==> config.mk <==
export PLATFORM = ihp-sg13g2
export DESIGN_NAME = dataflow_ctrl_sequencer_flat
export DESIGN_NICKNAME = d
export VERILOG_FILES = /design/src/rtl/dataflow_ctrl_sequencer_if.sv /design/src/rtl/dataflow_ctrl_sequencer.sv /design/src/flat_wrapper.sv
export SDC_FILE = /design/constraint.sdc
export NUM_CORES = 1
export LEC_CHECK = 0
export BUFFER_PORTS_ARGS = -buffer_cell sg13g2_buf_1
export CAP_MARGIN = 25
export CORE_MARGIN = 17
export CORE_UTILIZATION = 45
export CTS_CLUSTER_DIAMETER = 100
export DETAILED_ROUTE_END_ITERATION = 8
export HOLD_SLACK_MARGIN = 0.03
export PLACE_DENSITY = 0.72
export SLEW_MARGIN = 10
export SYNTH_ARGS = -nofsm -noshare
export SYNTH_HDL_FRONTEND = slang
export SYNTH_SLANG_ARGS = --single-unit
==> constraint.sdc <==
create_clock -name clock -period 1.9 [get_ports clock]
set_input_delay 0 -clock clock [delete_from_list [all_inputs] [get_ports clock]]
set_output_delay 0 -clock clock [all_outputs]
set_load 0.05 [all_outputs]
==> src/rtl/dataflow_ctrl_sequencer_if.sv <==
// dataflow_ctrl_sequencer_if: top-level handshake, per-process control
// and watchdog signals of one dataflow region.
interface dataflow_ctrl_sequencer_if #(
    parameter int N_PROC = 3
);
    logic              ap_start;
    logic              ap_ready;
    logic              ap_done;
    logic              ap_idle;
    logic [N_PROC-1:0] proc_start;
    logic [N_PROC-1:0] proc_ready;
    logic [N_PROC-1:0] proc_done;
    logic [N_PROC-1:0] proc_idle;
    logic              stall;
    logic [N_PROC-1:0] stall_mask;
    logic              ovf_err;
    logic              stall_clr;

    // Sequencer side.
    modport master (
        input  ap_start,
        input  proc_ready,
        input  proc_done,
        input  proc_idle,
        input  stall_clr,
        output ap_ready,
        output ap_done,
        output ap_idle,
        output proc_start,
        output stall,
        output stall_mask,
        output ovf_err
    );

    // Environment side: caller plus the dataflow processes.
    modport slave (
        output ap_start,
        output proc_ready,
        output proc_done,
        output proc_idle,
        output stall_clr,
        input  ap_ready,
        input  ap_done,
        input  ap_idle,
        input  proc_start,
        input  stall,
        input  stall_mask,
        input  ovf_err
    );
endinterface

==> src/rtl/dataflow_ctrl_sequencer.sv <==
// dataflow_ctrl_sequencer: fans ap_start out to the region's processes,
// joins their done pulses into ap_done, and watches for stalls.
module dataflow_ctrl_sequencer #(
    parameter int N_PROC = 3,
    parameter int CNT_W  = 2,
    parameter int WDOG_W = 10
) (
    input  logic                      clock,
    input  logic                      reset,
    dataflow_ctrl_sequencer_if.master bus
);

    localparam logic [CNT_W-1:0]  CNT_MAX = {CNT_W{1'b1}};
    localparam logic [CNT_W-1:0]  CNT_ONE = {{(CNT_W-1){1'b0}}, 1'b1};
    localparam logic [CNT_W:0]    OUT_ONE = {{CNT_W{1'b0}}, 1'b1};
    localparam logic [WDOG_W-1:0] WD_ONE  = {{(WDOG_W-1){1'b0}}, 1'b1};

    logic [N_PROC-1:0] rdy_flag;
    logic [N_PROC-1:0] accept;
    logic [N_PROC-1:0] cnt_nz;
    logic [CNT_W-1:0]  done_cnt [N_PROC];
    logic [CNT_W:0]    out_cnt;
    logic [WDOG_W-1:0] wd_cnt;
    logic              all_rdy;
    logic              join_ev;
    logic              ovf_hit;
    logic              progress;
    logic              wd_full;
    logic              ap_done_q;
    logic              stall_q;
    logic [N_PROC-1:0] stall_mask_q;
    logic              ovf_q;

    // A process that already took this iteration is not restarted.
    assign bus.proc_start = {N_PROC{bus.ap_start}} & ~rdy_flag;
    assign accept         = bus.proc_start & bus.proc_ready;
    assign all_rdy        = &(rdy_flag | accept);
    assign bus.ap_ready   = bus.ap_start & all_rdy;

    assign bus.ap_done    = ap_done_q;
    assign bus.ap_idle    = (out_cnt == '0) & (&bus.proc_idle);
    assign bus.stall      = stall_q;
    assign bus.stall_mask = stall_mask_q;
    assign bus.ovf_err    = ovf_q;

    assign join_ev  = &cnt_nz;
    assign wd_full  = &wd_cnt;
    assign progress = (|bus.proc_ready) | (|bus.proc_done)
                    | bus.ap_ready | (out_cnt == '0);

    // Join and overflow detection from the registered done counts.
    always_comb begin
        cnt_nz  = '0;
        ovf_hit = 1'b0;
        for (int i = 0; i < N_PROC; i++) begin
            cnt_nz[i] = |done_cnt[i];
            if (bus.proc_done[i] && !join_ev && done_cnt[i] == CNT_MAX)
                ovf_hit = 1'b1;
        end
    end

    // Per-process accepted flags; cleared when the whole region accepts.
    always_ff @(posedge clock or negedge reset) begin
        if (!reset)
            rdy_flag <= '0;
        else if (bus.ap_ready)
            rdy_flag <= '0;
        else
            rdy_flag <= rdy_flag | accept;
    end

    // Outstanding iterations: started but not yet joined.
    always_ff @(posedge clock or negedge reset) begin
        if (!reset)
            out_cnt <= '0;
        else if (bus.ap_ready && !join_ev)
            out_cnt <= out_cnt + OUT_ONE;
        else if (!bus.ap_ready && join_ev)
            out_cnt <= out_cnt - OUT_ONE;
    end

    // Done-ahead counters, saturating on overflow.
    always_ff @(posedge clock or negedge reset) begin
        if (!reset) begin
            for (int i = 0; i < N_PROC; i++)
                done_cnt[i] <= '0;
        end else begin
            for (int i = 0; i < N_PROC; i++) begin
                if (bus.proc_done[i] && !join_ev) begin
                    if (done_cnt[i] != CNT_MAX)
                        done_cnt[i] <= done_cnt[i] + CNT_ONE;
                end else if (!bus.proc_done[i] && join_ev) begin
                    done_cnt[i] <= done_cnt[i] - CNT_ONE;
                end
            end
        end
    end

    // One-cycle ap_done pulse per join.
    always_ff @(posedge clock or negedge reset) begin
        if (!reset)
            ap_done_q <= 1'b0;
        else
            ap_done_q <= join_ev;
    end

    // Watchdog counter: restarts on any sign of progress.
    always_ff @(posedge clock or negedge reset) begin
        if (!reset)
            wd_cnt <= '0;
        else if (bus.stall_clr || progress)
            wd_cnt <= '0;
        else if (!wd_full)
            wd_cnt <= wd_cnt + WD_ONE;
    end

    // Sticky stall flag with a snapshot of the busy processes.
    always_ff @(posedge clock or negedge reset) begin
        if (!reset) begin
            stall_q      <= 1'b0;
            stall_mask_q <= '0;
        end else if (bus.stall_clr) begin
            stall_q      <= 1'b0;
            stall_mask_q <= '0;
        end else if (wd_full && !stall_q) begin
            stall_q      <= 1'b1;
            stall_mask_q <= ~bus.proc_idle;
        end
    end

    // Sticky done-counter overflow flag.
    always_ff @(posedge clock or negedge reset) begin
        if (!reset)
            ovf_q <= 1'b0;
        else if (bus.stall_clr)
            ovf_q <= 1'b0;
        else if (ovf_hit)
            ovf_q <= 1'b1;
    end

endmodule

==> src/flat_wrapper.sv <==
// flat-port wrapper written by rule: the top's interface ports become plain ports
module dataflow_ctrl_sequencer_flat 
#(
    parameter int N_PROC = 3,
    parameter int CNT_W  = 2,
    parameter int WDOG_W = 10
)
  (clock, reset, bus_ap_start, bus_proc_ready, bus_proc_done, bus_proc_idle, bus_stall_clr, bus_ap_ready, bus_ap_done, bus_ap_idle, bus_proc_start, bus_stall, bus_stall_mask, bus_ovf_err);
  dataflow_ctrl_sequencer_if #(.N_PROC(N_PROC)) bus_i ();
  input  logic clock;
  input  logic reset;
  input wire logic [$bits(bus_i.ap_start)-1:0] bus_ap_start;
  input wire logic [$bits(bus_i.proc_ready)-1:0] bus_proc_ready;
  input wire logic [$bits(bus_i.proc_done)-1:0] bus_proc_done;
  input wire logic [$bits(bus_i.proc_idle)-1:0] bus_proc_idle;
  input wire logic [$bits(bus_i.stall_clr)-1:0] bus_stall_clr;
  output wire logic [$bits(bus_i.ap_ready)-1:0] bus_ap_ready;
  output wire logic [$bits(bus_i.ap_done)-1:0] bus_ap_done;
  output wire logic [$bits(bus_i.ap_idle)-1:0] bus_ap_idle;
  output wire logic [$bits(bus_i.proc_start)-1:0] bus_proc_start;
  output wire logic [$bits(bus_i.stall)-1:0] bus_stall;
  output wire logic [$bits(bus_i.stall_mask)-1:0] bus_stall_mask;
  output wire logic [$bits(bus_i.ovf_err)-1:0] bus_ovf_err;
  assign bus_i.ap_start = bus_ap_start;
  assign bus_i.proc_ready = bus_proc_ready;
  assign bus_i.proc_done = bus_proc_done;
  assign bus_i.proc_idle = bus_proc_idle;
  assign bus_i.stall_clr = bus_stall_clr;
  assign bus_ap_ready = bus_i.ap_ready;
  assign bus_ap_done = bus_i.ap_done;
  assign bus_ap_idle = bus_i.ap_idle;
  assign bus_proc_start = bus_i.proc_start;
  assign bus_stall = bus_i.stall;
  assign bus_stall_mask = bus_i.stall_mask;
  assign bus_ovf_err = bus_i.ovf_err;
  dataflow_ctrl_sequencer #(.N_PROC(N_PROC), .CNT_W(CNT_W), .WDOG_W(WDOG_W)) u_core (.clock(clock), .reset(reset), .bus(bus_i));
endmodule
==> ihp-sg13g2_excerpts/config.mk <==
# From ihp-sg13g2/config.mk (excerpt)
# The design's config.mk overrides what is set with ?=.
export DONT_USE_CELLS += \
sg13g2_lgcp_1 \
sg13g2_sighold \
sg13g2_slgcp_1 \
sg13g2_dfrbp_2
export IO_PLACER_V ?= Metal2
export IO_PLACER_H ?= Metal3
export MIN_ROUTING_LAYER    ?= Metal2
export MAX_ROUTING_LAYER    ?= Metal5
==> ihp-sg13g2_excerpts/tech.lef <==
# From ihp-sg13g2/lef/sg13g2_tech.lef (excerpt)
LAYER Metal1
  TYPE ROUTING ;
  DIRECTION HORIZONTAL ;
  PITCH 0.42 ;
  WIDTH 0.16 ;
END Metal1
LAYER Metal2
  TYPE ROUTING ;
  DIRECTION VERTICAL ;
  PITCH 0.48 ;
  WIDTH 0.20 ;
END Metal2
LAYER Metal3
  TYPE ROUTING ;
  DIRECTION HORIZONTAL ;
  PITCH 0.42 ;
  WIDTH 0.20 ;
END Metal3
LAYER Metal4
  TYPE ROUTING ;
  DIRECTION VERTICAL ;
  PITCH 0.48 ;
  WIDTH 0.20 ;
END Metal4
LAYER Metal5
  TYPE ROUTING ;
  DIRECTION HORIZONTAL ;
  PITCH 0.42 ;
  WIDTH 0.20 ;
END Metal5
# From ihp-sg13g2/lef/sg13g2_stdcell.lef (excerpt)
SITE CoreSite
  CLASS CORE ;
  SIZE 0.48 BY 3.78 ;
END CoreSite
==> ihp-sg13g2_excerpts/setRC.tcl <==
# From ihp-sg13g2/setRC.tcl (excerpt)
# Resistance in kohm and capacitance in pF, per um of wire. Final timing uses extracted values instead.
set_layer_rc -layer Metal2 -resistance 2.53519E-03 -capacitance 1.69121E-04
set_layer_rc -layer Metal3 -resistance 1.54329E-03 -capacitance 1.82832E-04
set_layer_rc -layer Metal4 -resistance 6.31424E-04 -capacitance 1.66454E-04
set_layer_rc -layer Metal5 -resistance 6.84051E-04 -capacitance 8.57431E-05
set_wire_rc -signal -resistance 2.07259E-03 -capacitance 1.73072E-04
set_wire_rc -clock -resistance 2.48603E-03 -capacitance 1.44812E-04
==> ihp-sg13g2_excerpts/cells.lib <==
/* An excerpt, not the whole library; the values are those that the flow read. It holds, for a
   selection of cell families, the type with the most instances after synthesis of the first run.
   Some cells of the worst setup path after synthesis of the first run are included. Some of that
   path's arcs have their delay table, with only the index points near the path's slews and loads.
   The other tables are samples, cut to their first index points. Everything else is left out. */
/* ihp-sg13g2/lib/sg13g2_stdcell_typ_1p20V_25C.lib */
library (sg13g2_stdcell_typ_1p20V_25C) {
  delay_model : table_lookup;
  capacitive_load_unit (1,pf);
  leakage_power_unit : "1pW";
  time_unit : "1ns";
  voltage_unit : "1V";
  input_threshold_pct_fall : 50;
  input_threshold_pct_rise : 50;
  nom_temperature : 25;
  nom_voltage : 1.2;
  output_threshold_pct_fall : 50;
  output_threshold_pct_rise : 50;
  slew_lower_threshold_pct_fall : 20;
  slew_lower_threshold_pct_rise : 20;
  slew_upper_threshold_pct_fall : 80;
  slew_upper_threshold_pct_rise : 80;
  operating_conditions (sg13g2_stdcell_typ_1p20V_25C) {
    process : 1;
    temperature : 25;
    voltage : 1.2;
  }
  lu_table_template (TIMING_DELAY_7x7ds1) {
    variable_1 : input_net_transition;
    variable_2 : total_output_net_capacitance;
  }
  power_lut_template (passive_POWER_7x1ds1) {
    variable_1 : input_transition_time;
  }
  cell (sg13g2_a21oi_1) {
    area : 9.072;
    cell_leakage_power : 114.477;
    pin (Y) {
      direction : "output";
      function : "!((A1*A2)+B1)";
      max_capacitance : 0.3;
      timing () {
        related_pin : "A2";
        timing_sense : negative_unate;
        timing_type : combinational;
        cell_fall (TIMING_DELAY_7x7ds1) {
          index_1 ("0.0186, 0.0966");
          index_2 ("0.001, 0.0234");
          values ( \
            "0.0437264, 0.138243", \
            "0.0725252, 0.175583" \
          );
        }
      }
    }
    pin (A1) {
      direction : "input";
      capacitance : 0.00301392;
      rise_capacitance : 0.00298592;
      fall_capacitance : 0.00304192;
    }
    pin (A2) {
      direction : "input";
      capacitance : 0.00304949;
      rise_capacitance : 0.00309582;
      fall_capacitance : 0.00300316;
    }
    pin (B1) {
      direction : "input";
      capacitance : 0.00287829;
      rise_capacitance : 0.0029488;
      fall_capacitance : 0.00280779;
    }
  }
  cell (sg13g2_buf_4) {
    area : 14.5152;
    pin (X) {
      direction : "output";
      function : "A";
      max_capacitance : 1.2;
      timing () {
        related_pin : "A";
        timing_sense : positive_unate;
        timing_type : combinational;
        cell_fall (TIMING_DELAY_7x7ds1) {
          index_1 ("0.0186, 0.0966, 0.174");
          index_2 ("0.001, 0.0936");
          values ( \
            "0.0624446, 0.126646", \
            "0.0998451, 0.165055", \
            "0.124525, 0.191821" \
          );
        }
      }
    }
    pin (A) {
      direction : "input";
      capacitance : 0.00370215;
      rise_capacitance : 0.0038592;
      fall_capacitance : 0.00354511;
    }
  }
  cell (sg13g2_dfrbpq_1) {
    area : 48.9888;
    cell_leakage_power : 510.516;
    pin (Q) {
      direction : "output";
      function : "IQ";
      max_capacitance : 0.3;
      timing () {
        related_pin : "CLK";
        timing_sense : non_unate;
        timing_type : rising_edge;
        cell_rise (TIMING_DELAY_7x7ds1) {
          index_1 ("0.0186, 0.0966, 0.174");
          index_2 ("0.001, 0.0234");
          values ( \
            "0.156312, 0.221556", \
            "0.193883, 0.259702", \
            "0.219552, 0.28525" \
          );
        }
      }
    }
    pin (CLK) {
      direction : "input";
      capacitance : 0.00276968;
      rise_capacitance : 0.00296935;
      fall_capacitance : 0.00253673;
      internal_power () {
        rise_power (passive_POWER_7x1ds1) {
          index_1 ("0.0186, 0.0966, 0.174");
          values ( \
            "0.0110468, 0.0106605, 0.0106869" \
          );
        }
      }
    }
    pin (D) {
      direction : "input";
      capacitance : 0.00141962;
      rise_capacitance : 0.00140953;
      fall_capacitance : 0.00142972;
    }
    pin (RESET_B) {
      direction : "input";
      capacitance : 0.00508666;
      rise_capacitance : 0.00509659;
      fall_capacitance : 0.00507838;
    }
    ff (IQ,IQN) {
      clear : "RESET_B'";
      clocked_on : "CLK";
      next_state : "D";
    }
  }
  cell (sg13g2_nor2_1) {
    area : 7.2576;
    cell_leakage_power : 82.9235;
    pin (Y) {
      direction : "output";
      function : "!(A+B)";
      max_capacitance : 0.3;
    }
    pin (A) {
      direction : "input";
      capacitance : 0.00304068;
      rise_capacitance : 0.00301218;
      fall_capacitance : 0.00306918;
    }
    pin (B) {
      direction : "input";
      capacitance : 0.00291906;
      rise_capacitance : 0.00299277;
      fall_capacitance : 0.00284534;
    }
  }
  cell (sg13g2_or3_1) {
    area : 12.7008;
    pin (X) {
      direction : "output";
      function : "(A+B+C)";
      max_capacitance : 0.3;
      timing () {
        related_pin : "A";
        timing_sense : positive_unate;
        timing_type : combinational;
        cell_fall (TIMING_DELAY_7x7ds1) {
          index_1 ("0.0966, 0.174");
          index_2 ("0.001, 0.0234, 0.039");
          values ( \
            "0.159973, 0.235072, 0.273302", \
            "0.178827, 0.255109, 0.293378" \
          );
        }
      }
    }
    pin (A) {
      direction : "input";
      capacitance : 0.00259423;
      rise_capacitance : 0.00260481;
      fall_capacitance : 0.00258366;
    }
    pin (B) {
      direction : "input";
      capacitance : 0.00252763;
      rise_capacitance : 0.00256438;
      fall_capacitance : 0.00249088;
    }
    pin (C) {
      direction : "input";
      capacitance : 0.00240308;
      rise_capacitance : 0.00249939;
      fall_capacitance : 0.00230678;
    }
  }
}
# Word-level counts from Yosys, hierarchy flattened
# Index checks and enable logic that the tools add are counted.
[totals] inputBits=13 out_inout_bits=11 wordCells=100 reg_bits=28
[op_classes] n_addsub=9 reduce_logical=38 eq_ne=10 n_mux=23 n_bitwise=10
[ops] operator="$mux W10" n=2
[ops] operator="$mux W2" n=9
[ops] operator="$mux W3" n=5
[ops] operator="$ne A2 B2 Y1 const B" n=7
[ops] operator="$logic_and A1 B1 Y1" n=12
[ops] operator="$reduce_bool A2 Y1" n=6
[ops] operator="$add A10 B1 Y10 const B" n=1
[ops] operator="$reduce_and A10 Y1" n=1
[ops] operator="$reduce_and A3 Y1" n=3
[ops] operator="$mux W1" n=7
[ops] operator="$add A2 B1 Y2 const B" n=3
[ops] operator="$and A3 B3 Y3" n=2
[ops] operator="$eq A2 B2 Y1 const B" n=3
[ops] operator="$logic_not A1 Y1" n=6
[ops] operator="$not A3 Y3" n=2
[ops] operator="$reduce_and A2 Y1" n=3
[ops] operator="$reduce_or A2 Y1" n=3
[ops] operator="$reduce_or A3 Y1" n=2
[ops] operator="$sub A2 B1 Y2 const B" n=3
[ops] operator="$add A3 B1 Y3 const B" n=1
[ops] operator="$logic_not A3 Y1" n=1
[ops] operator="$or A1 B1 Y1" n=3
[ops] operator="$or A3 B3 Y3" n=1
[ops] operator="$sub A3 B1 Y3 const B" n=1
[ops] operator="2 further kinds" n=3

# Logic depth before layout (Yosys ltp)
# Gate-level depths: netlist of the first run.
[depth] ltp_word=10 mapped_depth=6 ltp_nobuf=5

# Worst setup path after synthesis of the first run
# OpenSTA, ideal clock, no wires.
[synth_timing] path_kind="register to register" start="reg u_core.wd_cnt[1]" end="reg u_core.stall_mask_q[1], in the netlist u_core.bus.stall_mask[1]" arrival_time_ns=0.836 n_path_buf=2 stages_incl_launch_ff=7 required_ns=1.776 slack_ns=0.940 setup_time_ns=0.124 path_cell_list="dfrbpq_1 > nand4_1 > or3_1 > buf_4 > buf_16 > o21ai_1 > a21oi_1"
[synth_via] elab_chain_len=3
[synth_rtl] item="start, declared" line_no="dataflow_ctrl_sequencer.sv:23" rtl="logic [WDOG_W-1:0] wd_cnt;"
[synth_rtl] item="start signal, assigned" line_no="dataflow_ctrl_sequencer.sv:114" rtl="wd_cnt <= wd_cnt + WD_ONE;"
[synth_rtl] item="$reduce_and A10 Y1" line_no="dataflow_ctrl_sequencer.sv:47" rtl="assign wd_full = &wd_cnt;"
[synth_rtl] item="$logic_and A1 B1 Y1" line_no="dataflow_ctrl_sequencer.sv:125" rtl="end else if (wd_full && !stall_q) begin"
[synth_rtl] item="$reduce_bool A2 Y1 (no source line)"
[synth_rtl] item="end signal, assigned" line_no="dataflow_ctrl_sequencer.sv:127" rtl="stall_mask_q <= ~bus.proc_idle;"
[synth_rtl] item="end, declared" line_no="dataflow_ctrl_sequencer.sv:31" rtl="logic [N_PROC-1:0] stall_mask_q;"
# No other way between the ends.
# A chain may end at the register's enable or synchronous reset.

# Worst setup path in the final report of the first run
[layout_timing] start="in bus_proc_ready[1]" end="reg u_core.wd_cnt[8]"
[layout_via] elab_chain_len=8 word_cells_on_any_way=11 cone_classes="1 x eq/ne; 1 x mux; 6 x bitwise; 3 x reduce/logical"
[layout_rtl] item="start, declared" line_no="flat_wrapper.sv:13" rtl="input wire logic [$bits(bus_i.proc_ready)-1:0] bus_proc_ready;"
[layout_rtl] item="$and A3 B3 Y3" line_no="dataflow_ctrl_sequencer.sv:36" rtl="assign accept = bus.proc_start & bus.proc_ready;"
[layout_rtl] item="$or A3 B3 Y3" line_no="dataflow_ctrl_sequencer.sv:37" rtl="assign all_rdy = &(rdy_flag | accept);"
[layout_rtl] item="$reduce_and A3 Y1" line_no="dataflow_ctrl_sequencer.sv:37"
[layout_rtl] item="$and A1 B1 Y1" line_no="dataflow_ctrl_sequencer.sv:38" rtl="assign bus.ap_ready = bus.ap_start & all_rdy;"
[layout_rtl] item="$or A1 B1 Y1 * (2 in series)" line_no="dataflow_ctrl_sequencer.sv:49" rtl="| bus.ap_ready | (out_cnt == '0);"
[layout_rtl] item="$logic_or A1 B1 Y1 *" line_no="dataflow_ctrl_sequencer.sv:111" rtl="else if (bus.stall_clr || progress)"
[layout_rtl] item="$ne A2 B2 Y1 (no source line) or $mux W10 (tied branches)"
# Mark *: on every way between the ends. The rest lies on a longest branch, timed or not.

# Use of the excerpt's cells after synthesis of the first run
[synth_cells_by_type] cell_type="dfrbpq_1" n=28 total_area_um2=1371.7
[synth_cells_by_type] cell_type="a21oi_1" n=21 total_area_um2=190.5
[synth_cells_by_type] cell_type="nor2_1" n=13 total_area_um2=94.3
[synth_cells_by_type] cell_type="or3_1" n=4 total_area_um2=50.8
[synth_cells_by_type] cell_type="buf_4" n=2 total_area_um2=29.0
[synth_cells_by_type] cell_type="other types (24)" n=85 total_area_um2=936.2
[synth_cells_by_type] cell_type="all cells" n=153 total_area_um2=2672.6

# Worst setup path after synthesis of the first run, arc by arc
# OpenSTA, ideal clock, no wires.
[synth_path_start] path_kind="register to register" launch_clock_arrival_ns=0.0000
[synth_arcs] cell_type="dfrbpq_1" pins="CLK->Q" edge_in_out="rise->rise" input_transition_ns=0.0000 load_pF=0.0167 arc_delay_ns=0.1930 out_arrival_ns=0.1930
[synth_arcs] cell_type="nand4_1" pins="B->Y" edge_in_out="rise->fall" input_transition_ns=0.0775 load_pF=0.0086 arc_delay_ns=0.1528 out_arrival_ns=0.3458
[synth_arcs] cell_type="or3_1" pins="A->X" edge_in_out="fall->fall" input_transition_ns=0.1372 load_pF=0.0036 arc_delay_ns=0.1785 out_arrival_ns=0.5243
[synth_arcs] cell_type="buf_4" pins="A->X" edge_in_out="fall->fall" input_transition_ns=0.0370 load_pF=0.0268 arc_delay_ns=0.0892 out_arrival_ns=0.6135
[synth_arcs] cell_type="buf_16" pins="A->X" edge_in_out="fall->fall" input_transition_ns=0.0357 load_pF=0.0306 arc_delay_ns=0.0765 out_arrival_ns=0.6900
[synth_arcs] cell_type="o21ai_1" pins="A2->Y" edge_in_out="fall->rise" input_transition_ns=0.0223 load_pF=0.0031 arc_delay_ns=0.0747 out_arrival_ns=0.7647
[synth_arcs] cell_type="a21oi_1" pins="A2->Y" edge_in_out="rise->fall" input_transition_ns=0.0880 load_pF=0.0014 arc_delay_ns=0.0713 out_arrival_ns=0.8360
[synth_capture] arrival_time_ns=0.8360 required_ns=1.7760 slack_ns=0.9400

==> metrics.log, run 1 <==
INFO  metric timing.critical_path.arrival = 1370 ps
INFO  metric floorplan.die_area = 12300 um^2
INFO  metric final_util = 0.533
INFO  metric synth.top_cell.area_share = 0.513
INFO  metric cts_made_buffers = 5
INFO  metric port_buffers = 23
INFO  metric netlist_top_cells_count = sg13g2_dfrbpq_1 (28), sg13g2_a21oi_1 (21), sg13g2_nor2_1 (13)
INFO  metric timing_hold_violations_final = 0
INFO  metric total_power = 1720 uW
INFO  metric die_x = 111 um
INFO  metric antenna_found_initial = 0
INFO  metric synth_instances = 153
INFO  metric fanout_violations = 0
INFO  metric detailedRoute.firstIterationViolations = 57
INFO  metric floorplan.tapcells = 0
INFO  metric dominantRegCellSynth = sg13g2_dfrbpq_1
INFO  metric fin_area = 2920 um^2
INFO  metric cts.sink_count = 28
INFO  metric first_global_vias = 1234
INFO  metric post_route_cells_drive_above_1_share = 0.0481
INFO  metric gp_congestion = 0.526
INFO  metric critical_r2r_capture = u_core.bus.stall_mask[2]
INFO  metric min_period_over_period = 0.683
INFO  metric pin_count = 24
INFO  metric finalSetupTns = 0 ps
INFO  metric worstMarginPinSlew = 316 ps
INFO  metric power_density = 587 nW/um^2
INFO  metric power.internal = 1260 uW
INFO  metric period_needed = 1300 ps
INFO  metric mappedNetlistArea = 2670 um^2
INFO  metric drc = 0
INFO  metric yosys-top-cells-area = sg13g2_dfrbpq_1 (51%), sg13g2_a21oi_1 (7.1%), sg13g2_xnor2_1 (4.3%), sg13g2_o21ai_1 (4.1%), sg13g2_nor2_1 (3.5%)
INFO  metric worstHoldStart = bus_stall_clr
INFO  metric dpl.hpwl = 3480 um
INFO  metric setup_viol_count_final = 0
INFO  metric globalRouteOverflowTotal = 0
INFO  metric yosysWarningCount = 1
INFO  metric r2r.worst_path.cells = 5
INFO  metric post-place-cells = 178
INFO  metric drt-pass1-iter-count = 4
INFO  metric total_via_count_after_detailed_routing = 1216
INFO  metric worst_clock_skew = 2.37 ps
INFO  metric routedWlPerCell = 24.1 um
INFO  metric maximum_number_of_pins_on_one_net_before_global_route_repair = 9
INFO  metric hold_path_depth = 2
INFO  metric cts_resized = 0
INFO  metric postSynthRegisterBits = 28
INFO  metric rows = 19
INFO  metric clock_transition_at_the_registers_of_the_reported_paths = 50 ps
INFO  metric die_height = 111 um
INFO  metric finalMaxSlewViolations = 0
INFO  metric share_comb_of_total_power = 0.259
INFO  metric synth_nets = 166
INFO  metric floorplan.core_area = 5480 um^2
INFO  metric kind_of_start_point_of_the_critical_path = input pin
INFO  metric tritoncts_clock_tree = done
INFO  metric hold_end = u_core.bus.stall_mask[1]
INFO  metric num-nets-final = 202
INFO  metric routed_wl = 4500 um
INFO  metric antenna_cells_inserted = 0
INFO  metric cts_setup_buffers = 0
INFO  metric net-switching-power = 455 uW
INFO  metric final_cells = 187
INFO  metric worstHoldPathType = in -> reg
INFO  metric clk-insertion-delay-late = 200 ps
INFO  metric post-synth-top-count-cell = sg13g2_dfrbpq_1
INFO  metric area_growth_syn_to_layout = 9.30%
INFO  metric max-cap-violations = 0
INFO  metric timing.critical_path.to_type = flop
INFO  metric postSynthAreaPerCell = 17.5 um^2
INFO  metric rsz0062_at_grt = no
INFO  metric ant_nets = 0
INFO  metric leakage_dissipation = 0.174 uW
INFO  metric pwr-share-seq = 0.615
INFO  metric r2r-start = u_core.wd_cnt[0]
INFO  metric synth_cell_types = 29
INFO  metric viasPerCell = 6.50
INFO  metric outcome = finished, final reports clean
INFO  metric r2r_setup_slack = 640 ps
INFO  metric worst_ir_drop_vdd = 0.00496 V
INFO  metric max_slew_margin = 0.874
INFO  metric clock_power_share = 0.126
INFO  metric sw_frac_of_total = 0.265
INFO  metric max-clock-path-buffers = 2
INFO  metric grt_pass1_wl = 7280 um
INFO  metric grtUsageTotal = 0.0533
INFO  metric criticalPathCategory = in -> reg
INFO  metric cts.htree.levels = 2
INFO  metric achievable-frequency = 771 MHz
INFO  metric dp_area = 2780 um^2
INFO  metric worst_ep_required_time = 1970 ps
INFO  metric crit_fanout = 6
INFO  metric root_cell_of_the_clock_tree = sg13g2_buf_4
INFO  metric netlist.top_cell.by_area = sg13g2_dfrbpq_1
INFO  metric floorplan.initialDensity = 0.488
INFO  metric ys_seq_area_frac = 0.513
==> repair_timing <==
action,CTS,global route
hold endpoints to repair,4,0
setup endpoints to repair,0,0
hold buffers,4,0
==> how the worst max path moves through the flow <==
stage               slack [ps]  depth (start not counted)              start                       end
global placement           730                          5   u_core.wd_cnt[0]  u_core.bus.stall_mask[2]
detailed placement         670                          5   u_core.wd_cnt[0]  u_core.bus.stall_mask[2]
finish                     600                          7  bus_proc_ready[1]          u_core.wd_cnt[8]
global route               510                          7  bus_proc_ready[1]          u_core.wd_cnt[8]
CTS                        620                          7  bus_proc_ready[1]          u_core.wd_cnt[8]
floorplan                  940                          6   u_core.wd_cnt[1]  u_core.bus.stall_mask[1]
==> metal layers <==
layer	GRT usage	wire, um	part of all wire
Metal5	0	0	0
Metal2	0.135	2380	0.53
Metal3	0.0836	1960	0.44
Metal4	0.00117	157	0.035
==> flip-flops by register name (all words and copies together) (netlist names) <==
signal / cells
u_core.bus.ovf_err: 1
u_core.bus.stall_mask: 3
u_core.rdy_flag: 3
u_core.out_cnt: 3
u_core.done_cnt: 6
u_core.bus.stall: 1
u_core.wd_cnt: 10
u_core.bus.ap_done: 1
==> critical path: stages <==
cell and delay [ps]:
sg13g2_dlygate4sd3_1 360, sg13g2_buf_1 90, sg13g2_o21ai_1 150, sg13g2_or3_1 170
sg13g2_nand4_1 300, sg13g2_buf_1 180, sg13g2_nor3_1 110
==> through the flow <==
stage | worst slack [ps] | hold WS [ps]
5_1_grt | 512 | 37.4
4_1_cts | 623 | 30.1
3_5_place_dp | 671 | 221
2_1_floorplan | 940 | 52.7
3_3_place_gp | 734 | 215
6_report | 603 | 28.8
==> layout make-up <==
| cell class | count | area [um^2] |
|---|---|---|
| Sequential cell | 28 | 1370 |
| Clock buffer | 5 | 72.6 |
| Timing Repair Buffer | 34 | 283 |
| Fill cell | 302 | 2560 |
| Inverter | 9 | 49.0 |
| Multi-Input combinational cell | 111 | 1140 |
==> cells by family after synthesis <==
family,count (synthesis),share of synthesized area
mux,3,0.0204
compound gates,39,0.143
flops,28,0.513
xor+xnor,9,0.0489
buf+inv,14,0.0584
simple gates,60,0.217
==> power by group through the flow <==
stage               combinational [uW]  sequential [uW]  clock, uW
finish                             444             1060        216
CTS                                444             1060        225
global route                       491             1070        246
detailed placement                 436             1070          0
global placement                   417             1060          0
floorplan                          352             1080          0
==> cells in the final DEF (no fill, tap or decap), drive strengths merged, types with 5 or more instances in the layout <==
cell type,count
dfrbpq,28
nor3,5
o21ai,12
inv,9
nor2,15
a21oi,21
buf,35
or3,6
nor4,5
xnor2,8
nand3,5
No activity file was read; power rests on OpenSTA's default activity.
==> run 2, diff against run 1 <==
==> constraint.sdc (replaced) <==
create_clock -name clock -period 1.3 [get_ports clock]
set_input_delay 0 -clock clock [delete_from_list [all_inputs] [get_ports clock]]
set_output_delay 0 -clock clock [all_outputs]
set_load 0.05 [all_outputs]
==> metrics.log, run 2 (same netlist as run 1, synthesis figures left out) <==
INFO  metric outcome = finished, final reports clean
INFO  metric floorplan.die_area = 12300 um^2 (unchanged)
INFO  metric grt_pass1_wl = 7700 um (+5.7%)
INFO  metric antenna_cells_inserted = 0 (unchanged)
INFO  metric max_slew_margin = 0.885 (+0.0115)
INFO  metric regMostFlops = u_core.wd_cnt
INFO  metric rows = 19 (unchanged)
INFO  metric fanout_violations = 0 (unchanged)
INFO  metric total_via_count_after_detailed_routing = 1245 (+2.4%)
INFO  metric area.sequential = 1370 um^2 (unchanged)
INFO  metric floorplan.tapcells = 0 (unchanged)
INFO  metric port_buffers = 23 (unchanged)
INFO  metric cts.htree.levels = 2 (unchanged)
INFO  metric floorplan.initialDensity = 0.488 (unchanged)
INFO  metric worstHoldPathType = in -> reg
INFO  metric globalRouteOverflowTotal = 0 (unchanged)
INFO  metric num-nets-final = 208 (+3.0%)
INFO  metric wl_metal4 = 73 um (-54%)
INFO  metric critical_path_s_largest_stage_delay = 360 ps (about the same)
INFO  metric first_global_vias = 1259 (+2.0%)
INFO  metric crit_slowest_cell = sg13g2_dlygate4sd3_1
INFO  metric die_height = 111 um (unchanged)
INFO  metric dpl.hpwl = 3520 um (+1.2%)
INFO  metric routed_wl = 4640 um (+3.2%)
INFO  metric area_growth_syn_to_layout = 11.4%
INFO  metric worstMarginPinSlew = 287 ps (-28.7 ps)
INFO  metric finalSetupTns = 0 ps (unchanged)
INFO  metric achievable-frequency = 840 MHz
INFO  metric clk-insertion-delay-late = 200 ps (about the same)
INFO  metric kind_of_start_point_of_the_critical_path = input pin
INFO  metric crit_top_cell = sg13g2_buf_1
INFO  metric viasPerCell = 6.45 (-0.80%)
INFO  metric die_x = 111 um (unchanged)
INFO  metric routedWlPerCell = 24.0 um (about the same)
INFO  metric crit_fanout = 5 (-1)
INFO  metric timing_hold_violations_final = 0 (unchanged)
INFO  metric max-clock-path-buffers = 2 (unchanged)
INFO  metric period_needed = 1190 ps
INFO  metric n_fill_cell = 305 (+0.99%)
INFO  metric finalMaxSlewViolations = 0 (unchanged)
INFO  metric tritoncts_clock_tree = done
INFO  metric final_util = 0.543 (+0.0103)
INFO  metric largestRegisters = u_core.wd_cnt: 10 flops, u_core.done_cnt: 6 flops
INFO  metric cts.sink_count = 28 (unchanged)
INFO  metric dp_area = 2790 um^2 (+0.33%)
INFO  metric cells_traversed_along_the_worst_timing_path = dlygate4sd3_1, buf_1, o21ai_1, or3_1, buf_1, inv_1, buf_1
INFO  metric worst_clock_skew = 2.72 ps (+0.355 ps)
INFO  metric drt-pass1-iter-count = 6 (+2)
INFO  metric detailedRoute.firstIterationViolations = 59 (+3.5%)
INFO  metric max-cap-violations = 0 (unchanged)
INFO  metric maximum_number_of_pins_on_one_net_before_global_route_repair = 9 (unchanged)
INFO  metric gp_congestion = 0.520 (-1.1%)
INFO  metric leakage_dissipation = 0.169 uW (-2.8%)
INFO  metric power_density = 848 nW/um^2 (+44%)
INFO  metric criticalPathCategory = in -> out
INFO  metric flip_flop_count_of_the_largest_register_after_layout = 10 (unchanged)
INFO  metric ant_nets = 0 (unchanged)
INFO  metric min_period_over_period = 0.916
INFO  metric most_frequent_standard_cell_in_the_layout_excluding_fill_and_tap_cells = sg13g2_buf_1
INFO  metric multi_input_comb_area = 1140 um^2 (unchanged)
INFO  metric floorplan.core_area = 5480 um^2 (unchanged)
INFO  metric worst_ir_drop_vdd = 0.00926 V (+87%)
INFO  metric grtUsageTotal = 0.0561 (+0.00285)
INFO  metric timing.critical_path.to_type = output port
INFO  metric worst_ep_required_time = 1300 ps (-670 ps)
INFO  metric drc = 0 (unchanged)
INFO  metric clock_transition_at_the_registers_of_the_reported_paths = 50 ps (about the same)
INFO  metric antenna_found_initial = 0 (unchanged)
INFO  metric timing.critical_path.arrival = 1190 ps (-180 ps)
INFO  metric route.metal3.wl = 2030 um (+3.5%)
INFO  metric rsz0062_at_grt = no
INFO  metric layout.cells.most_common_list = sg13g2_buf_1 (33), sg13g2_dfrbpq_1 (28), sg13g2_a21oi_1 (21)
INFO  metric post_route_cells_drive_above_1_share = 0.0570 (+0.00887)
INFO  metric setup_viol_count_final = 0 (unchanged)
INFO  metric wl_metal2 = 2540 um (+6.7%)
INFO  metric fin_area = 2980 um^2 (+1.9%)
INFO  metric pin_count = 24 (unchanged)
INFO  metric root_cell_of_the_clock_tree = sg13g2_buf_4
INFO  metric cts_made_buffers = 5 (unchanged)
[run 2: timing repair]
| action | 4_1_cts | 5_1_grt |
|---|---|---|
| endpoints found under the setup margin | 0 | 7 |
| gates resized for setup | 0 | 1 |
| setup buffers | 0 | 4 |
| hold buffers | 4 | 1 |
| hold endpoints to repair | 8 | 1 |
[run 2: worst paths after layout]
path                                          from                        to  slack (ps)  depth (start not counted)
worst min-delay path              bus_proc_idle[0]  u_core.bus.stall_mask[0]          40                          3
max in group asynchronous                    reset        u_core.done_cnt[0]         810                          3
min in group asynchronous                    reset        u_core.rdy_flag[1]         130                          1
worst min register to register  u_core.rdy_flag[2]        u_core.rdy_flag[2]         310                          2
worst max-delay path             bus_proc_ready[1]              bus_ap_ready         110                          7
worst max register to register    u_core.wd_cnt[0]          u_core.wd_cnt[5]         150                          5
[run 2: critical path, delay by kind of cell]
kind                   cells  cell delay (ps)
and+or+nand+nor            1              230
AOI/OAI and AO/OA          1              120
buffers and inverters      5              840
[run 2: stage by stage]
| stage | hold WS (ps) | setup WS [ps] | cells | total power [uW] |
|---|---|---|---|---|
| floorplan | 52.7 | 340 | 153 | 2090 |
| global placement | 215 | 202 | 179 | 2160 |
| detailed placement | 224 | 138 | 179 | 2210 |
| CTS | 35.5 | 68.5 | 188 | 2530 |
| global route | 33.2 | 16.2 | 193 | 2670 |
| finish | 42.1 | 109 | 193 | 2530 |
[run 2: layout make-up]
| class | instances | share of cell area |
|---|---|---|
| inverters | 9 | 0.0165 |
| repair buffers | 40 | 0.114 |
| flip-flops and latches | 28 | 0.461 |
| clock buffers | 5 | 0.0244 |
| multi-input cells | 111 | 0.385 |
[run 2: per-layer routing]
layer,track usage,share of wire,vias up
Metal2,0.142,0.55,570
Metal4,0,0.016,0
Metal1,-,-,651
Metal3,0.0888,0.44,24
Metal5,0,0,-
[run 2: report_power, final]
group | switching [uW] | internal (uW)
combinational | 377 | 289
clock | 175 | 142
sequential | 120 | 1420
==> run 3, diff against run 2 <==
==> constraint.sdc (replaced) <==
create_clock -name clock -period 1.44 [get_ports clock]
set_input_delay 0 -clock clock [delete_from_list [all_inputs] [get_ports clock]]
set_output_delay 0 -clock clock [all_outputs]
set_load 0.05 [all_outputs]
==> metrics.log, run 3 (same netlist as run 1, synthesis figures left out) <==
INFO  metric dp_area = 2790 um^2 (about the same)
INFO  metric period_needed = 1270 ps
INFO  metric max-cap-violations = 0 (unchanged)
INFO  metric fin_area = 2910 um^2 (-2.2%)
INFO  metric area.sequential = 1370 um^2 (unchanged)
INFO  metric worst_clock_skew = 4.19 ps (+1.46 ps)
INFO  metric leakage_dissipation = 0.173 uW (+2.0%)
INFO  metric multi_input_comb_area = 1140 um^2 (unchanged)
INFO  metric ant_nets = 0 (unchanged)
INFO  metric maximum_number_of_pins_on_one_net_before_global_route_repair = 9 (unchanged)
INFO  metric max_slew_margin = 0.895 (+0.00994)
INFO  metric tritoncts_clock_tree = done
INFO  metric kind_of_start_point_of_the_critical_path = input pin
INFO  metric routed_wl = 4820 um (+3.9%)
INFO  metric cts.sink_count = 28 (unchanged)
INFO  metric clk-insertion-delay-late = 200 ps (about the same)
INFO  metric wl_metal4 = 171 um (+130%)
INFO  metric flip_flop_count_of_the_largest_register_after_layout = 10 (unchanged)
INFO  metric drt-pass1-iter-count = 4 (-2)
INFO  metric num-nets-final = 202 (-2.9%)
INFO  metric globalRouteOverflowTotal = 0 (unchanged)
INFO  metric gp_congestion = 0.522 (+0.31%)
INFO  metric pin_count = 24 (unchanged)
INFO  metric floorplan.initialDensity = 0.488 (unchanged)
INFO  metric cts.hold.buffers_added = 3 (-1)
INFO  metric n_fill_cell = 313 (+2.6%)
INFO  metric worstHoldPathType = in -> reg
INFO  metric pwr-share-seq = 0.612 (+0.002)
INFO  metric power.internal = 1670 uW (-10%)
INFO  metric r2r.worst_path.cells = 5 (unchanged)
INFO  metric timing.critical_path.to_type = flop
INFO  metric dpl.hpwl = 3750 um (+6.5%)
INFO  metric port_buffers = 23 (unchanged)
INFO  metric criticalPathCategory = in -> reg
INFO  metric share_comb_of_total_power = 0.262 (-0.002)
INFO  metric r2r_setup_slack = 240 ps (+90 ps)
INFO  metric worst_ep_required_time = 1500 ps (+200 ps)
INFO  metric grtUsageTotal = 0.0590 (+0.00285)
INFO  metric die_height = 111 um (unchanged)
INFO  metric route.metal3.wl = 2010 um (-0.69%)
INFO  metric worstMarginPinSlew = 262 ps (-24.9 ps)
INFO  metric whs = 44.0 ps (+1.90 ps)
INFO  metric antenna_found_initial = 0 (unchanged)
INFO  metric viasPerCell = 6.72 (+4.1%)
INFO  metric fanout_violations = 0 (unchanged)
INFO  metric setup_viol_count_final = 0 (unchanged)
INFO  metric rsz0062_at_grt = no
INFO  metric finalMaxSlewViolations = 0 (unchanged)
INFO  metric grt_pass1_wl = 8110 um (+5.3%)
INFO  metric clock_power_share = 0.126 (about the same)
INFO  metric crit_path_end = u_core.wd_cnt[7]
INFO  metric antenna_cells_inserted = 0 (unchanged)
INFO  metric floorplan.tapcells = 0 (unchanged)
INFO  metric r2r-start = u_core.rdy_flag[1]
INFO  metric total_power = 2290 uW (-9.5%)
INFO  metric highest_layer_used_for_signal_routing = Metal5
INFO  metric max-clock-path-buffers = 2 (unchanged)
INFO  metric worst_ir_drop_vdd = 0.00660 V (-29%)
INFO  metric sw_frac_of_total = 0.270 (+0.00426)
INFO  metric layout.cells.most_common_list = sg13g2_buf_1 (31), sg13g2_dfrbpq_1 (28), sg13g2_a21oi_1 (21)
INFO  metric setup_ws_post_layout = 174 ps (+64.9 ps)
INFO  metric post_route_cells_drive_above_1_share = 0.0481 (-0.00887)
INFO  metric finalSetupTns = 0 ps (unchanged)
INFO  metric min_period_over_period = 0.879
INFO  metric detailedRoute.firstIterationViolations = 74 (+25%)
INFO  metric critical_r2r_capture = u_core.wd_cnt[7]
INFO  metric regMostFlops = u_core.wd_cnt
INFO  metric worstHoldStart = bus_proc_ready[0]
INFO  metric place_worst_setup_slack = 281 ps (+143 ps)
INFO  metric cts_resized = 0 (unchanged)
INFO  metric area_growth_syn_to_layout = 8.96%
INFO  metric largestRegisters = u_core.wd_cnt: 10 flops, u_core.done_cnt: 6 flops
INFO  metric worstSetupStartpoint = bus_proc_ready[1]
INFO  metric floorplan.die_area = 12300 um^2 (unchanged)
INFO  metric total_via_count_after_detailed_routing = 1256 (+0.88%)
INFO  metric crit_fanout = 8 (+3)
INFO  metric outcome = finished, final reports clean
INFO  metric clock_transition_at_the_registers_of_the_reported_paths = 50 ps (about the same)
INFO  metric timing_hold_violations_final = 0 (unchanged)
INFO  metric drc = 0 (unchanged)
INFO  metric root_cell_of_the_clock_tree = sg13g2_buf_4
INFO  metric die_x = 111 um (unchanged)
INFO  metric net-switching-power = 618 uW (-8.1%)
INFO  metric rows = 19 (unchanged)
INFO  metric routedWlPerCell = 25.8 um (+7.3%)
INFO  metric wl_metal2 = 2640 um (+3.8%)
INFO  metric timing.critical_path.arrival = 1320 ps (+130 ps)
INFO  metric most_frequent_standard_cell_in_the_layout_excluding_fill_and_tap_cells = sg13g2_buf_1
INFO  metric first_global_vias = 1303 (+3.5%)
INFO  metric cts_setup_buffers = 0 (unchanged)
INFO  metric cts.htree.levels = 2 (unchanged)
INFO  metric floorplan.core_area = 5480 um^2 (unchanged)
INFO  metric power_density = 785 nW/um^2 (-7.5%)
INFO  metric cts_made_buffers = 5 (unchanged)
INFO  metric achievable-frequency = 790 MHz
run 3: critical path, stage by stage:
cell                  delay (ps)
sg13g2_dlygate4sd3_1         360
sg13g2_buf_1                  90
sg13g2_o21ai_1               170
sg13g2_or3_1                 180
sg13g2_nand4_1               190
sg13g2_buf_1                 190
sg13g2_nor3_1                140
run 3: worst min path at each step:
stage / end / slack, ps / cells after the start
final: u_core.rdy_flag[0] / 40 / 3
after global routing: u_core.rdy_flag[0] / 40 / 3
after CTS: u_core.rdy_flag[0] / 30 / 3
after detailed placement: u_core.rdy_flag[1] / 220 / 3
after global placement: u_core.rdy_flag[1] / 220 / 3
after floorplan: u_core.bus.stall / 50 / 1
run 3: final cells by class:
type                       instances  area share
clock buffer                       5      0.0249
inverter                           9      0.0168
multi-input combinational        111       0.393
sequential                        28       0.471
timing repair buffer              34      0.0941
run 3: metal layers:
layer,up-vias,GRT usage
Metal4,4,0.00156
Metal5,-,0
Metal1,636,-
Metal2,577,0.158
Metal3,39,0.0859
run 3: power groups by stage:
stage | Clock [uW] | Sequential (uW) | Combinational [uW]
after floorplan | 0 | 1420 | 465
after global placement | 0 | 1400 | 555
after detailed placement | 0 | 1410 | 590
after CTS | 297 | 1400 | 596
after global routing | 331 | 1420 | 662
final | 288 | 1400 | 598
run 3: through the flow:
stage | std cells | util
detailed placement | 179 | 0.509
finish | 187 | 0.531
floorplan | 153 | -
global route | 187 | 0.531
CTS | 187 | 0.531
global placement | 179 | 0.509
